$ cat config.mk
export PLATFORM = ihp-sg13g2
export DESIGN_NAME = bcedn_frame_sched
export DESIGN_NICKNAME = d
export VERILOG_FILES = /design/src/rtl/bcedn_frame_sched.sv
export SDC_FILE = /design/constraint.sdc
export NUM_CORES = 1
export LEC_CHECK = 0
export ABC_AREA = 1
export BUFFER_PORTS_ARGS = -buffer_cell sg13g2_buf_2
export CAP_MARGIN = 20
export CELL_PAD_IN_SITES_DETAIL_PLACEMENT = 1
export CELL_PAD_IN_SITES_GLOBAL_PLACEMENT = 1
export CORE_MARGIN = 17
export CORE_UTILIZATION = 30
export DETAILED_ROUTE_END_ITERATION = 16
export GPL_ROUTABILITY_DRIVEN = 1
export PLACE_DENSITY_LB_ADDON = 0.1
export SLEW_MARGIN = 20
export SYNTH_ARGS = -nofsm -noshare
export SYNTH_HDL_FRONTEND = slang
export SYNTH_SLANG_ARGS = --single-unit
export TNS_END_PERCENT = 30
$ cat constraint.sdc
create_clock -name clk -period 2.88 [get_ports clk]
set_input_delay 0.576 -clock clk [delete_from_list [all_inputs] [get_ports clk]]
set_output_delay 0.576 -clock clk [all_outputs]
set_load 0.02 [all_outputs]
$ cat src/rtl/bcedn_frame_sched.sv
// Frame scheduler in front of the adapter: issues frame starts, meters pixels
// with an inter-row gap, and retires frames by counting adapter output vectors.
module bcedn_frame_sched #(
  parameter int H                = 32,
  parameter int W                = 128,
  parameter int DATA_IN_FP_WIDTH = 8,
  parameter int ROW_GAP          = 1,
  parameter int OUT_CNT          = 4096
) (
  input  logic                        clk,
  input  logic                        rst,
  input  logic                        frame_req,
  output logic                        frame_ack,
  input  logic                        src_valid,
  input  logic [DATA_IN_FP_WIDTH-1:0] src_data,
  output logic                        src_ready,
  output logic                        adp_start,
  output logic                        adp_in_en,
  output logic [DATA_IN_FP_WIDTH-1:0] adp_data,
  input  logic                        adp_tg_next,
  input  logic                        adp_out_en,
  output logic                        frame_done,
  output logic [1:0]                  inflight,
  output logic                        err
);

  localparam int CW = (W > 1) ? $clog2(W) : 1;
  localparam int RW = (H > 1) ? $clog2(H) : 1;
  localparam int OW = (OUT_CNT > 1) ? $clog2(OUT_CNT) : 1;
  localparam int GW = (ROW_GAP > 0) ? $clog2(ROW_GAP + 1) : 1;

  localparam logic [CW-1:0] COL_LAST = CW'(W - 1);
  localparam logic [RW-1:0] ROW_LAST = RW'(H - 1);
  localparam logic [OW-1:0] OUT_LAST = OW'(OUT_CNT - 1);
  localparam logic [GW-1:0] GAP_LAST = GW'((ROW_GAP > 0) ? ROW_GAP - 1 : 0);

  typedef enum logic [1:0] {S_IDLE, S_START, S_STREAM, S_GAP} state_t;

  state_t                      state_q, state_d;
  logic [CW-1:0]               col_q, col_d;
  logic [RW-1:0]               row_q, row_d;
  logic [GW-1:0]               gap_q, gap_d;
  logic [OW-1:0]               out_cnt_q, out_cnt_d;
  logic [1:0]                  inflight_q, inflight_d;
  logic                        tg_seen_q, tg_seen_d;
  logic                        err_q, err_d;
  logic                        done_q, done_d;
  logic                        in_en_q;
  logic [DATA_IN_FP_WIDTH-1:0] data_q;
  logic                        launch, start, xfer, out_hit, retire;

  always_comb begin
    state_d   = state_q;
    col_d     = col_q;
    row_d     = row_q;
    gap_d     = gap_q;
    src_ready = 1'b0;
    start     = 1'b0;
    launch    = 1'b0;
    xfer      = 1'b0;
    unique case (state_q)
      S_IDLE: begin
        if (frame_req && tg_seen_q && (inflight_q != 2'd2)) begin
          launch  = 1'b1;
          state_d = S_START;
        end
      end
      S_START: begin
        start   = 1'b1;
        col_d   = '0;
        row_d   = '0;
        gap_d   = '0;
        state_d = S_STREAM;
      end
      S_STREAM: begin
        src_ready = 1'b1;
        xfer      = src_valid;
        if (xfer) begin
          if (col_q == COL_LAST) begin
            col_d = '0;
            if (row_q == ROW_LAST) begin
              row_d   = '0;
              state_d = S_IDLE;
            end else begin
              row_d   = row_q + 1'b1;
              state_d = (ROW_GAP > 0) ? S_GAP : S_STREAM;
            end
          end else begin
            col_d = col_q + 1'b1;
          end
        end
      end
      S_GAP: begin
        if (gap_q == GAP_LAST) begin
          gap_d   = '0;
          state_d = S_STREAM;
        end else begin
          gap_d = gap_q + 1'b1;
        end
      end
      default: state_d = S_IDLE;
    endcase
  end

  // inflight and tg_seen change on the launch edge, so they already reflect
  // the new frame during the START cycle; a tg_next seen during START is dropped.
  always_comb begin
    out_hit   = adp_out_en && (inflight_q != 2'd0);
    retire    = out_hit && (out_cnt_q == OUT_LAST);
    out_cnt_d = out_cnt_q;
    if (retire)       out_cnt_d = '0;
    else if (out_hit) out_cnt_d = out_cnt_q + 1'b1;
    inflight_d = inflight_q;
    unique case ({launch, retire})
      2'b10:   inflight_d = inflight_q + 2'd1;
      2'b01:   inflight_d = inflight_q - 2'd1;
      default: inflight_d = inflight_q;
    endcase
    tg_seen_d = tg_seen_q;
    if (launch)                                tg_seen_d = 1'b0;
    else if (adp_tg_next && state_q != S_START) tg_seen_d = 1'b1;
    err_d  = err_q | (adp_out_en && (inflight_q == 2'd0));
    done_d = retire;
  end

  always_ff @(posedge clk or negedge rst) begin
    if (!rst) begin
      state_q    <= S_IDLE;
      col_q      <= '0;
      row_q      <= '0;
      gap_q      <= '0;
      out_cnt_q  <= '0;
      inflight_q <= '0;
      tg_seen_q  <= 1'b1;
      err_q      <= 1'b0;
      done_q     <= 1'b0;
      in_en_q    <= 1'b0;
      data_q     <= '0;
    end else begin
      state_q    <= state_d;
      col_q      <= col_d;
      row_q      <= row_d;
      gap_q      <= gap_d;
      out_cnt_q  <= out_cnt_d;
      inflight_q <= inflight_d;
      tg_seen_q  <= tg_seen_d;
      err_q      <= err_d;
      done_q     <= done_d;
      in_en_q    <= xfer;
      if (xfer) data_q <= src_data;
    end
  end

  assign frame_ack  = start;
  assign adp_start  = start;
  assign adp_in_en  = in_en_q;
  assign adp_data   = data_q;
  assign frame_done = done_q;
  assign inflight   = inflight_q;
  assign err        = err_q;

endmodule

# Word level (Yosys, flattened, before mapping)
# Cells that the tools add are included.
# word_totals
in_bits	14
ff_bits	41
output_inout_bits	16
# classes
addsub	6
muxes	25
bitwise_logic	1
n_reduce_logical	17
eq_ne	14
# ops
operator	count
two-way mux 12 bit	2
two-way mux 5 bit	3
two-way mux 7 bit	2
case mux 7 bit (2 select lines)	1
adder 12 x 1 -> 12 bit (second input constant)	1
equality test 12 bit (second input constant)	1
nonzero test 2 bit	6
two-way mux 2 bit	5
inequality test 2 bit (second input constant)	5
case mux 5 bit (2 select lines)	1
two-way mux 1 bit	8
case mux 2 bit (4 select lines)	1
adder 7 x 1 -> 7 bit (second input constant)	1
equality test 7 bit (second input constant)	1
equality test 2 bit (second input constant)	3
logical AND 1 bit	6
adder 5 x 1 -> 5 bit (second input constant)	1
equality test 5 bit (second input constant)	1
equality test 2 x 1 -> 1 bit (second input constant)	2
logical NOT 2 bit	2
case mux 2 bit (2 select lines)	1
AND reduction 4 bit	1
AND reduction 3 bit	1
adder 2 x 1 -> 2 bit (second input constant)	1
6 further kinds	6

# Depth between registers and ports, before layout
# depth
word_depth	6
mapped_depth	10
depth_no_buf	10

# Worst setup path after synthesis
# OpenSTA, ideal clock, no wires.
# synth_path
path_type	input-to-reg
startpoint	in adp_out_en
endpoint	reg inflight_q[1] (netlist: inflight[1])
required_time_ns	2.761
t_arrival_ns	1.465
setup_slack_ns	1.296
stages	8
path_cell_list	nor2b_2 nand4_1 nor3_2 nand3_1 nand2_2 nand2_2 nand2_2 nand2_1
# synth_between
elab_chain_cells	4
elab_cells_between_ends	6
# synth_rtl
element	line	text
start, declared	21	input logic adp_out_en,
logical AND 1 bit *	108	out_hit = adp_out_en && (inflight_q != 2'd0);
logical AND 1 bit *	109	retire = out_hit && (out_cnt_q == OUT_LAST);
equality test 2 x 1 -> 1 bit / equality test 2 bit (equally long branches)	114	unique case ({launch, retire})
case mux 2 bit (2 select lines) / nonzero test 2 bit (equally long branches)	--	
end signal, assigned	145	inflight_q <= inflight_d;
end, declared	44	logic [1:0] inflight_q, inflight_d;
# Mark *: on every way between the ends. The rest lies on a longest branch, timed or not.
# A chain may end at the register's enable or synchronous reset.

# Worst setup path in the final report
# Same ends and word-level chain as after synthesis.

==> metrics.txt <==
max-fanout violation count 0; Post-DP Area 3490 µm²; Die H 137 µm; Seq cells post-synth 40; die area 18800 µm²; DRC 0; Setup Total Neg Slack 0 ps; synth unique cells 23; total track usage 0.0445; fin crit share 0.559; Reg2Reg Depth 8; Max Slew Vio Count 0; DR WL Metal4 12 µm; final hold viol count 0; yosys warns 1; first-pass GRT wire length 9.12 mm; post-cts resize count 0; Post-Syn Area 3190 µm²; max incr delay on CP 260 ps; Crit-path slowest cell nand4_1; hold depth 1; worst endpoint data arrival time 1730 ps; drt pass-1 iters 3; DPL Wire Length 4.33 mm; GPL Wtd Cong 0.477; max layer used Metal4; Synth-to-Final Area Change 13.5%; crit path cell chain buf_2, nor2b_2, nand4_1, nor3_2, nand3_1, nand2_2, nand2_2, nand2_2, nand2_1; CTS Buf Count 9; clk_skew 4.44 ps; largest net degree at the start of global routing 9; DR vias 1259; Cells after Synth 175; Critical R2R Launch state_q[0]; commonest cells after routing, fill and taps aside 40 x dfrbpq_1, 29 x buf_2, 25 x inv_1; RSZ-0062 raised after global routing false; worst slew pin tran 300 ps; highest clock rate 621 MHz; fraction of layout cells with a size suffix above 1 0.211; post-synthesis average cell area 18.2 µm²; Vias/cell 5.78; total core area 10100 µm²; Power Density 443 nW/µm²; Reg clk slew, reported paths 40 ps; Final Critical Period 1610 ps; deepest clock path buffer count 2; final WL 5.67 mm; number of antenna violations at the first check in global routing 0; Req. time, crit path 3000 ps; status finished clean; Post-CTS Setup Inserts 0; hold path startpoint out_cnt_q[7]; non-filler cells, final 218; Leakage 0.401 µW; global route overflow 0; Worst Path Max Fanout 8; Hold Path End out_cnt_q[7]; H-tree depth 3; DP Cell Count 209; # diodes 0; Tap Count 0; final std cell area, no fill 3620 µm²; FP Rows 26; Initial Util 0.316; reg2reg setup slack 1370 ps; most common cell after layout, fill and taps aside dfrbpq_1; PortBufs 29; MaxCap Viol Count 0; DIE WIDTH 137 µm; setup violators final 0; Metal2 wire length 3.28 mm; Antenna Nets Post-Route 0; Clk Latency, worst-skew pair 230 ps; vias in the first global route 1410; post-DR wirelength/cell 26.0 µm; Syn Nets 189; hold-fix buffer count after cts 0; Worst Setup End Kind flop; CTS sink count 40; CTS tree done; Metal3 WL 2.37 mm; CTS Root Cell buf_4; Reg-to-Reg End row_q[3]; worst vdd ir 3.10 mV; drt first-iter violations 50; CP startpoint kind input pin; Seq/Total Area, Yosys 0.614; WHS 284 ps; NumNets Final 234; Slew headroom 0.880; min-delay worst type flop to flop; Crit Path Category input pin to flop; # IOs 30; most frequent CP cell nand2_2
## synth_stat cells
master	count	share of area
nand2b_2	1	0.0046
a21oi_1	12	0.034
nor3_2	2	0.010
nor2b_2	1	0.0040
a21o_1	1	0.0040
xor2_1	2	0.0091
nand4_1	4	0.014
nor3_1	5	0.014
a22oi_1	1	0.0034
mux2_1	8	0.046
nor2b_1	8	0.023
dfrbpq_1	40	0.61
nand2_1	19	0.043
a221oi_1	1	0.0046
inv_1	25	0.043
and2_1	1	0.0028
o21ai_1	8	0.023
nor2_1	17	0.039
nor2_2	1	0.0034
xnor2_1	6	0.027
nand2_2	3	0.010
buf_1	2	0.0046
nand3_1	7	0.020
## cell families (layout without fill, tap and decap cells)
logic type | count (synthesis) | in the layout | share of synthesized area
AND/OR/NAND/NOR | 69 | 69 | 0.188
flip-flops | 40 | 40 | 0.614
buffers and inverters | 27 | 70 | 0.0472
AO/OA/AOI/OAI | 23 | 23 | 0.0688
XOR/XNOR | 8 | 8 | 0.0364
multiplexers | 8 | 8 | 0.0455
## metrics by stage
step	worst slack [ps]	utilization	total power, µW
after global routing	1130	0.359	1700
after floorplan	1300	-	1250
after detailed placement	1020	0.346	1380
final	1270	0.359	1600
after CTS	1270	0.359	1630
after global placement	1100	0.346	1360
## final cells by class
cell class	instances	area, µm²
repair buffers	36	314
fillers	715	6480
multi-input cells	108	1080
flip-flops and latches	40	1960
inverters	25	136
clock buffers	9	131
## worst max path at each step
stage | from | endpoint | slack [ps] | cells past startpoint
2_1_floorplan | adp_out_en | inflight[1] | 1300 | 8
3_3_place_gp | adp_out_en | inflight[1] | 1100 | 9
3_5_place_dp | adp_out_en | inflight[1] | 1020 | 9
4_1_cts | adp_out_en | inflight[1] | 1270 | 9
5_1_grt | adp_out_en | inflight[1] | 1130 | 8
6_report | adp_out_en | inflight[1] | 1270 | 9
## per-layer routing
layer,up-vias,GRT usage
Metal1,685,-
Metal2,572,0.119
Metal3,2,0.0659
Metal4,0,0
Metal5,-,0
## power by group
group	internal, µW	switching [µW]
Sequential	978	61.9
Clock	115	128
Combinational	139	182
## worst max-delay path, delay by kind of cell
| family | cells | cell delay (ps) |
|---|---|---|
| buffers and inverters | 1 | 60 |
| and+or+nand+nor | 8 | 1090 |
## state kept, by name, indices dropped and copies added (netlist names)
name,flops
out_cnt_q,12
adp_data,8
col_q,7
row_q,5
inflight,2
state_q,2
adp_in_en,1
err,1
frame_done,1
tg_seen_q,1
No activity file was read; power rests on OpenSTA's default activity.
